`config.mk`:
```
export PLATFORM = ihp-sg13g2
export DESIGN_NAME = seven_seg_scan
export DESIGN_NICKNAME = d
export VERILOG_FILES = /design/src/rtl/seven_seg_scan.sv
export SDC_FILE = /design/constraint.sdc
export NUM_CORES = 1
export LEC_CHECK = 0
export ABC_AREA = 1
export BUFFER_PORTS_ARGS = -buffer_cell sg13g2_buf_4
export CAP_MARGIN = 20
export CORE_AREA = 24 24 144 147
export DETAILED_ROUTE_END_ITERATION = 6
export DIE_AREA = 0 0 168 171
export PLACE_DENSITY_LB_ADDON = 0.08
export SKIP_CTS_REPAIR_TIMING = 1
export SLEW_MARGIN = 20
export SYNTH_ARGS = -nofsm -noshare
export SYNTH_HDL_FRONTEND = slang
export SYNTH_SLANG_ARGS = --single-unit
```
`constraint.sdc`:
```
create_clock -name i_clk -period 1.4 [get_ports i_clk]
set_input_delay 0.28 -clock i_clk [delete_from_list [all_inputs] [get_ports i_clk]]
set_output_delay 0.28 -clock i_clk [all_outputs]
set_load 0.02 [all_outputs]
```
`src/rtl/seven_seg_scan.sv`:
```
// -----------------------------------------------------------------------------
// seven_seg_scan
// Multiplexed 7-segment scan driver. Time-multiplexes NUM_DIGITS hex digits onto
// one shared set of segment lines. Each digit slot starts with a short blanked
// window (anti-ghosting), and PWM brightness gates the anode. All displayed
// values come from a shadow copy of the inputs, so a frame is never torn. That
// shadow copy is reloaded once per frame, on the frame's last cycle.
//
// Optional feature: define SEVENSEG_BLINK_EN to add per-digit blinking. This
// adds the i_blink port, the BLINK_FRAMES parameter, a frame counter and a
// blink phase. When the macro is undefined, none of that logic exists.
//
// Ports
//   i_clk          system clock
//   i_resetn       synchronous, active-low reset
//   i_data         hex nibble per digit, digit k = i_data[4k+3:4k]
//   i_enableDigit  1 = segments a-g shown for digit k
//   i_dots         decimal point for digit k
//   i_brightness   0 = dark, all-ones = full on
//   i_blink        per-digit blink enable (SEVENSEG_BLINK_EN only)
//   o_cathodes     {dp,g,f,e,d,c,b,a}, polarity set by CATHODE_ACTIVE_LOW
//   o_anodes       one-hot digit select, polarity set by ANODE_ACTIVE_LOW
//   o_frameStart   one-cycle pulse on the cycle after the shadow registers load
// -----------------------------------------------------------------------------
module seven_seg_scan #(
    parameter int NUM_DIGITS         = 8,
    parameter int DIGIT_PERIOD       = 4000,
    parameter int BLANK_CYCLES       = 16,
    parameter int PWM_BITS           = 4,
    parameter int ANODE_ACTIVE_LOW   = 1,
    parameter int CATHODE_ACTIVE_LOW = 1
`ifdef SEVENSEG_BLINK_EN
    ,
    parameter int BLINK_FRAMES       = 64
`endif
) (
    input  logic                      i_clk,
    input  logic                      i_resetn,
    input  logic [4*NUM_DIGITS-1:0]   i_data,
    input  logic [NUM_DIGITS-1:0]     i_enableDigit,
    input  logic [NUM_DIGITS-1:0]     i_dots,
    input  logic [PWM_BITS-1:0]       i_brightness,
`ifdef SEVENSEG_BLINK_EN
    input  logic [NUM_DIGITS-1:0]     i_blink,
`endif
    output logic [7:0]                o_cathodes,
    output logic [NUM_DIGITS-1:0]     o_anodes,
    output logic                      o_frameStart
);

    localparam int CNT_W = (DIGIT_PERIOD > 1) ? $clog2(DIGIT_PERIOD) : 1;
    localparam int IDX_W = (NUM_DIGITS > 1) ? $clog2(NUM_DIGITS) : 1;

    localparam logic [CNT_W-1:0]      LAST_CNT  = CNT_W'(DIGIT_PERIOD - 1);
    localparam logic [CNT_W-1:0]      BLANK_C   = CNT_W'(BLANK_CYCLES);
    localparam logic [IDX_W-1:0]      LAST_IDX  = IDX_W'(NUM_DIGITS - 1);
    localparam logic [NUM_DIGITS-1:0] ANODE_OFF = (ANODE_ACTIVE_LOW != 0) ? '1 : '0;
    localparam logic [7:0]            CATH_OFF  = (CATHODE_ACTIVE_LOW != 0) ? 8'hFF : 8'h00;

    // Active-high glyphs, bit order gfedcba.
    function automatic logic [6:0] f_font(input logic [3:0] nib);
        case (nib)
            4'h0: f_font = 7'h3F;  4'h1: f_font = 7'h06;
            4'h2: f_font = 7'h5B;  4'h3: f_font = 7'h4F;
            4'h4: f_font = 7'h66;  4'h5: f_font = 7'h6D;
            4'h6: f_font = 7'h7D;  4'h7: f_font = 7'h07;
            4'h8: f_font = 7'h7F;  4'h9: f_font = 7'h6F;
            4'hA: f_font = 7'h77;  4'hB: f_font = 7'h7C;
            4'hC: f_font = 7'h39;  4'hD: f_font = 7'h5E;
            4'hE: f_font = 7'h79;  default: f_font = 7'h71;
        endcase
    endfunction

    // Scan state
    logic [CNT_W-1:0]        r_cnt;
    logic [IDX_W-1:0]        r_idx;
    logic                    r_primed;
    logic                    r_frame_start;
    logic [NUM_DIGITS-1:0]   r_anodes;
    logic [7:0]              r_cathodes;

    // Shadow copies of the inputs; everything on the pins derives from these.
    logic [4*NUM_DIGITS-1:0] r_sh_data;
    logic [NUM_DIGITS-1:0]   r_sh_en;
    logic [NUM_DIGITS-1:0]   r_sh_dots;
    logic [PWM_BITS-1:0]     r_sh_bri;

    logic [CNT_W-1:0]        w_cnt_next;
    logic [IDX_W-1:0]        w_idx_next;
    logic                    w_load;
    logic                    w_gate;
    logic [PWM_BITS-1:0]     w_pwm_phase;
    logic [3:0]              w_nibbles [NUM_DIGITS];
    logic [NUM_DIGITS-1:0]   w_anode_hot;
    logic [NUM_DIGITS-1:0]   w_anodes_on;
    logic [7:0]              w_seg_on;
    logic [7:0]              w_cath_on;

    generate
        for (genvar gi = 0; gi < NUM_DIGITS; gi++) begin : g_digit
            assign w_nibbles[gi]   = r_sh_data[4*gi +: 4];
            assign w_anode_hot[gi] = (r_idx == IDX_W'(gi));
        end
    endgenerate

    always_comb begin
        w_cnt_next = r_cnt + CNT_W'(1);
        w_idx_next = r_idx;
        if (r_cnt == LAST_CNT) begin
            w_cnt_next = '0;
            w_idx_next = (r_idx == LAST_IDX) ? '0 : r_idx + IDX_W'(1);
        end
    end

    // The first cycle after reset loads immediately, so the display never
    // scans a whole frame of zeroed shadow data.
    assign w_load = !r_primed || ((r_idx == LAST_IDX) && (r_cnt == LAST_CNT));

    // The PWM phase is the low bits of the slot counter. It is zero-extended
    // if the counter is narrower than PWM_BITS.
    assign w_pwm_phase = PWM_BITS'(r_cnt);
    assign w_gate      = (r_cnt >= BLANK_C) &&
                         ((r_sh_bri == '1) || (w_pwm_phase < r_sh_bri));

`ifdef SEVENSEG_BLINK_EN
    localparam int FCNT_W = (BLINK_FRAMES > 1) ? $clog2(BLINK_FRAMES) : 1;
    localparam logic [FCNT_W-1:0] LAST_FRAME = FCNT_W'(BLINK_FRAMES - 1);

    logic [NUM_DIGITS-1:0] r_sh_blink;
    logic [FCNT_W-1:0]     r_frame_cnt;
    logic                  r_blink_on;

    always_ff @(posedge i_clk) begin
        if (!i_resetn) begin
            r_sh_blink  <= '0;
            r_frame_cnt <= '0;
            r_blink_on  <= 1'b1;
        end else if (w_load) begin
            r_sh_blink <= i_blink;
            if (r_frame_cnt == LAST_FRAME) begin
                r_frame_cnt <= '0;
                r_blink_on  <= ~r_blink_on;
            end else begin
                r_frame_cnt <= r_frame_cnt + FCNT_W'(1);
            end
        end
    end
`endif

    always_comb begin
        // A disabled digit loses a-g, but its decimal point stays visible.
        w_seg_on = {r_sh_dots[r_idx],
                    r_sh_en[r_idx] ? f_font(w_nibbles[r_idx]) : 7'h00};
`ifdef SEVENSEG_BLINK_EN
        // A blinking digit loses all segments; its anode timing is unchanged.
        if (r_sh_blink[r_idx] && !r_blink_on) begin
            w_seg_on = 8'h00;
        end
`endif
    end

    assign w_cath_on   = (CATHODE_ACTIVE_LOW != 0) ? ~w_seg_on : w_seg_on;
    assign w_anodes_on = (ANODE_ACTIVE_LOW != 0) ? ~w_anode_hot : w_anode_hot;

    always_ff @(posedge i_clk) begin
        if (!i_resetn) begin
            r_cnt         <= '0;
            r_idx         <= '0;
            r_primed      <= 1'b0;
            r_frame_start <= 1'b0;
            r_sh_data     <= '0;
            r_sh_en       <= '0;
            r_sh_dots     <= '0;
            r_sh_bri      <= '0;
            r_anodes      <= ANODE_OFF;
            r_cathodes    <= CATH_OFF;
        end else begin
            r_cnt         <= w_cnt_next;
            r_idx         <= w_idx_next;
            r_frame_start <= w_load;
            if (w_load) begin
                r_primed  <= 1'b1;
                r_sh_data <= i_data;
                r_sh_en   <= i_enableDigit;
                r_sh_dots <= i_dots;
                r_sh_bri  <= i_brightness;
            end
            r_anodes   <= w_gate ? w_anodes_on : ANODE_OFF;
            r_cathodes <= w_gate ? w_cath_on : CATH_OFF;
        end
    end

    assign o_anodes     = r_anodes;
    assign o_cathodes   = r_cathodes;
    assign o_frameStart = r_frame_start;

endmodule
```
==> qor.txt, run 1 <==
Run status - complete, but fails checks
Failing checks - max-fanout violations
Die width - 168 um
Final setup skew - 0.00516 ns
Gr busiest metal - Metal2
WL/cell - 21.4 um
Class of the worst hold path - in2reg
CP required - 1.62 ns
Warnings, synthesis - 1
Final nets - 774
DP Wirelength - 12300 um
Clock slew at the register clock pins of the worst setup and hold paths - 0.03 ns
Final Cycle Share - 93.2%
Post-synthesis register bit count - 85
Static leakage - 308 nW
H-tree depth - 4
Core area - 0.0141 mm2
Dominant cells by area after synthesis - dfrbpq_1 (54%), nor2_1 (12%), nor3_1 (8.2%)
Max-fanout violation count - 1
Vias in the first global route - 3961
Share of cells above drive strength 1 - 19.3%
Post-route insts no fill - 729
Slew HR - 91.4%
Final WL - 15600 um
Startpoint types - register
Die Footprint - 0.0287 mm2
# diodes - 0
Simple-gate share of the synthesized area - 36.3%
Power Total - 5.24 mW
Sequential-to-total area share from yosys stat - 53.8%
Fin. Hold Viols - 0
Crit end category - register
Initial antenna violation count - 0
CTS Buffer Depth - 2
Setup CP Type - reg2reg
Synthesized area - 0.00774 mm2
Peak Freq - 0.766 GHz
Vias per cell - 5.16
Root Driver - buf_4
Avg Cell Area, Syn - 15.3 um2
Drt first pass iters - 4
Least-Margin Pin Slew - 0.216 ns
Post-synthesis cell count - 505
XOR/XNOR share of the synthesized area - 0%
DRC - 0
Total GRT Usage - 7.50%
GPL Wtd Cong - 0.500
DR iter-0 viols - 181
CP Max Fanout - 7
Die height - 171 um
Pre-CTS WS - -0.0334 ns
Unique cell type count in the Yosys netlist - 27
GR Layer Usage Metal2 - 19.5%
IO buf count - 70
Largest net degree at the start of global routing - 17
Metal4 GRT Util - 0.143%
Final setup vio count - 0
Starting Density - 55.0%
Remaining antenna violation count - 0
Aggregate global routing overflow - 0
Peak supply drop - 9.51 mV
Top-Level Pins - 71
CTS sink cnt - 85
Share of the synthesized area in the top cell type - 53.8%
CTS tree - done
Max-slew violation count - 0
Num CTS Buffers - 17
Arrival @ worst endpoint - 1.52 ns
Area leader, netlist - dfrbpq_1
Max Cap Viol - 0
Post-route setup slack - 0.0945 ns
Rows - 31
Area grow syn2layout - 30.2%
GR Layer Usage Metal3 - 11.4%
Pwr/cell area - 520 mW/mm2
Largest family of logic cells by synthesized area - simple AND/OR/NAND/NOR gates
First-pass GRT wire length - 24600 um
Placed Cells - 681
Worst-Skew Late Latency - 0.34 ns
Post-synthesis compound-gate area fraction - 3.40%
Tmin final - 1.31 ns
DR vias - 3764
FILL cells - 669
Tap Cells - 0
Post-synthesis mux area share - 0%
[area by class of cell]
type	count	area (um2)	share of cell area, %
Sequential cell	85	4170	41.4
Multi-Input combinational cell	367	3100	30.8
Timing Repair Buffer	134	1550	15.4
Tie cell	85	617	6.12
Clock buffer	17	392	3.89
Inverter	30	181	1.80
Clock inverter	11	59.9	0.594
[power by group]
part	internal (mW)	switching, mW
sequential	3.33	0.0390
combinational	0.167	0.183
clock	0.886	0.636
total	4.38	0.858
[cell usage after synthesis, drive strengths merged]
library cell / number
nand4: 3
nor4: 3
a221oi: 3
tiehi: 1
nor2b: 13
nor2: 141
nand2b: 7
o21ai: 7
a21oi: 13
dfrbpq: 85
and2: 2
nand3: 35
buf: 22
nor3: 71
nand2: 66
a22oi: 3
inv: 30
[path summary, 6_finish.rpt]
kind	from	to	slack, ns	depth (start not counted)
min	i_resetn	r_primed	0.06	1
min reg2reg	r_cnt[0]	r_cnt[0]	0.28	1
max reg2reg	r_idx[0]	o_cathodes[5]	0.09	9
max	r_idx[0]	o_cathodes[5]	0.09	9
[sequential cells by signal, indices dropped and copies added (netlist names)]
register	flops
o_frameStart	1
o_anodes	8
o_cathodes	8
r_sh_data	32
r_sh_bri	4
r_idx	3
r_primed	1
r_sh_dots	8
r_sh_en	8
r_cnt	12
[critical path: stages (launching register included)]
cell and delay [ns]:
dfrbpq_2 0.25, buf_4 0.14, nand2_2 0.09, o21ai_1 0.17, nor2_1 0.08, nor2_2 0.13, nand2_2 0.09, nand2_1 0.08
nand3_1 0.09, nand3_1 0.06
[through the flow]
stage,area [um2],hold slack [ns],util [%],TNS (ns)
final,10100,0.0570,71.6,0
after global routing,10100,0.0262,71.6,-0.120
after CTS,9860,0.0484,70.1,-0.196
after detailed placement,9410,0.303,66.9,-0.113
after global placement,9410,0.274,66.9,0
after floorplan,8350,0.260,-,0
[logic make-up (layout without fill, tap and decap cells)]
group | Yosys count | count (layout)
simple gates | 341 | 341
compound gates | 26 | 26
flops | 85 | 85
buf+inv | 52 | 192
other cells | 1 | 85
[cell usage in the layout (no fill, tap or decap), types with 2 or more instances in the layout]
| cell type | instances |
|---|---|
| nor2_1 | 131 |
| tiehi | 85 |
| dfrbpq_1 | 82 |
| buf_4 | 75 |
| nor3_1 | 70 |
| nand2_1 | 55 |
| buf_1 | 45 |
| inv_1 | 35 |
| nand3_1 | 35 |
| buf_8 | 17 |
| buf_2 | 14 |
| nor2b_1 | 13 |
| nand2_2 | 11 |
| a21oi_1 | 11 |
| nor2_2 | 10 |
| o21ai_1 | 7 |
| nand2b_1 | 7 |
| inv_2 | 4 |
| a221oi_1 | 3 |
| a22oi_1 | 3 |
| nand4_1 | 3 |
| dfrbpq_2 | 3 |
| and2_1 | 2 |
| inv_4 | 2 |
| a21oi_2 | 2 |
| nor4_2 | 2 |
[routing by layer]
| metal | up-vias | wire (um) |
|---|---|---|
| Metal1 | 2065 | - |
| Metal2 | 1605 | 8640 |
| Metal3 | 92 | 6520 |
| Metal4 | 2 | 420 |
| Metal5 | - | 4 |
Note: power is estimated with default switching activity, not from simulation.
==> inputs of run 2 (changes only) <==
--- a/config.mk
+++ b/config.mk
@@ -5,12 +5,12 @@
 export SDC_FILE = /design/constraint.sdc
 export NUM_CORES = 1
 export LEC_CHECK = 0
-export ABC_AREA = 1
+export ABC_AREA = 0
 export BUFFER_PORTS_ARGS = -buffer_cell sg13g2_buf_4
 export CAP_MARGIN = 20
-export CORE_AREA = 24 24 144 147
+export CORE_AREA = 24 24 145 148
 export DETAILED_ROUTE_END_ITERATION = 6
-export DIE_AREA = 0 0 168 171
+export DIE_AREA = 0 0 169 172
 export PLACE_DENSITY_LB_ADDON = 0.08
 export SKIP_CTS_REPAIR_TIMING = 1
 export SLEW_MARGIN = 20
==> qor.txt, run 2 <==
Run status - complete, but fails checks
Failing checks - max-fanout violations
R2R setup slack - 0.01 ns
Class of the worst hold path - in2reg
Largest net degree at the start of global routing - 17
DR vias - 3334
Die Footprint - 0.0291 mm2
Final WL - 13500 um
Tmin final - 1.39 ns
Commonest cells in the netlist - dfrbpq_1 (85), nand2_1 (66), nand3_1 (63), o21ai_1 (61)
DP Wirelength - 10800 um
Avg Cell Area, Syn - 18.3 um2
GPL Wtd Cong - 0.506
Largest Register - r_sh_data
Final setup vio count - 0
Max-slew violation count - 0
Clock slew at the register clock pins of the worst setup and hold paths - 0.03 ns
Warnings, synthesis - 1
Worst-Skew Late Latency - 0.34 ns
Vias in the first global route - 3492
Initial antenna violation count - 0
Share of the synthesized area in the top cell type - 53.4%
Remaining antenna violation count - 0
Rows - 32
Slowest cell delay on critical path - 0.19 ns
Pre-CTS WS - -0.0759 ns
Die width - 169 um
Area leader, netlist - dfrbpq_1
Top Registers - r_sh_data x32, r_cnt x12
Die height - 172 um
Root Driver - buf_4
Post-synthesis register bit count - 85
Share of cells above drive strength 1 - 18.4%
Top-Level Pins - 71
Cell Chain, Critical Path - nand4_1 -> nor2_2 -> nand4_1 -> o21ai_1 -> buf_4 -> buf_2 -> buf_2 -> nand3_1 -> o21ai_1
Arrival @ worst endpoint - 1.60 ns
Post-synthesis cell count - 427
Synthesized area - 0.00780 mm2
CP startpoint - r_cnt[2]
DRC - 0
FILL cells - 674
Ys flop type - dfrbpq_1
Placed Cells - 611
Vias per cell - 5.17
Least-Margin Pin Slew - 0.261 ns
Num CTS Buffers - 17
Max-fanout violation count - 1
Final nets - 690
Critical path's slowest cell - dfrbpq_1
Post-route setup slack - 0.0119 ns
CTS Buffer Depth - 2
Most common cell in the netlist - dfrbpq_1
H-tree depth - 4
Final setup skew - 0.00449 ns
CP required - 1.61 ns
Largest register FFs - 32
Drt first pass iters - 4
Hold_sp - i_data[26]
Aggregate global routing overflow - 0
Reg2Reg Launch Point - r_cnt[2]
Peak supply drop - 8.96 mV
Final Cycle Share - 99.2%
Fin. Hold Viols - 0
Most common cell after layout, fill and taps aside - tiehi
Total GRT Usage - 6.69%
CTS tree - done
Tap Cells - 0
Most frequent cells in the layout - tiehi (85), dfrbpq_1 (83), buf_4 (73)
Post-route insts no fill - 645
Peak Freq - 0.720 GHz
RSZ-0062 raised after global routing - true
Area grow syn2layout - 30.2%
CTS sink cnt - 85
Core area - 0.0146 mm2
Slew HR - 89.6%
# diodes - 0
Startpoint types - register
CP Max Fanout - 5
DR iter-0 viols - 233
Unique cell type count in the Yosys netlist - 32
Sequential-to-total area share from yosys stat - 53.4%
Crit end category - register
IO buf count - 70
First-pass GRT wire length - 21900 um
Max Cap Viol - 0
Setup CP Type - reg2reg
Starting Density - 53.3%
Dominant cells by area after synthesis - dfrbpq_1 (53%), nand3_1 (7.3%), o21ai_1 (7.1%)
Pwr/cell area - 516 mW/mm2
Static leakage - 351 nW
WL/cell - 21.0 um
run 2: changes by cell type in the layout (fill, tap and decap cells not counted), moves of 10 or more:
cell	before	now
nand2_2	11	1
nand3_1	35	63
nor2b_1	13	2
inv_1	35	20
nor2_1	131	18
o21ai_1	7	61
nand2_1	55	65
mux4_1	0	10
and2_1	2	13
nor3_1	70	2
run 2: layout make-up:
class	count	area [um2]	area share (%)
multi-input cells	297	3060	30.2
clock buffers	17	392	3.86
tie cells	85	617	6.08
inverters	9	49.0	0.483
repair buffers	141	1800	17.8
flip-flops and latches	85	4170	41.1
clock inverters	11	59.9	0.590
run 2: report_power, final:
part	switching, mW	internal (mW)	total (mW)
clock network	0.632	0.885	1.52
logic	0.171	0.193	0.364
registers	0.0325	3.32	3.36
total	0.835	4.40	5.24
run 2: kinds of logic (layout without fill, tap and decap cells):
family / count (synthesis) / after routing / synth area share (%)
and+or+nand+nor: 195 / 195 / 21.4
DFF: 85 / 85 / 53.4
AOI/OAI and AO/OA: 70 / 70 / 8.26
buffers and inverters: 44 / 178 / 7.47
muxes: 18 / 18 / 6.75
xor gates and xnor gates: 14 / 14 / 2.61
other: 1 / 85 / 0.0931
run 2: final timing paths:
check	depth (start not counted)	endpoint
worst max-delay path	9	r_sh_data[0]
worst min-delay path	3	r_sh_data[26]
worst max register to register	9	r_sh_data[0]
worst min register to register	2	r_sh_data[27]
run 2: per-layer routing:
metal / vias to the layer above / global-route usage (%) / wire length, um
Metal1: 1896 / - / -
Metal2: 1404 / 18.0 / 7810
Metal3: 34 / 9.78 / 5520
Metal4: 0 / 0 / 179
Metal5: - / 0 / 0
run 2: critical path, delay by kind of cell, from the launching register on:
kind                   cells  cell delay (ns)
AND/OR/NAND/NOR            4             0.51
AO/OA/AOI/OAI              2             0.20
buffers and inverters      3             0.35
flip-flops                 1             0.19
run 2: stage by stage:
step	utilization, %	instance area (um2)	hold WS (ns)	TNS, ns	power, mW
2_1_floorplan	-	8410	0.270	0	3.59
3_3_place_gp	65.2	9530	0.282	-0.0856	3.72
3_5_place_dp	65.2	9530	0.287	-0.983	3.73
4_1_cts	68.3	9990	0.0847	-1.99	5.25
5_1_grt	69.4	10200	0.0732	-1.79	5.43
6_report	69.4	10200	0.102	0	5.24
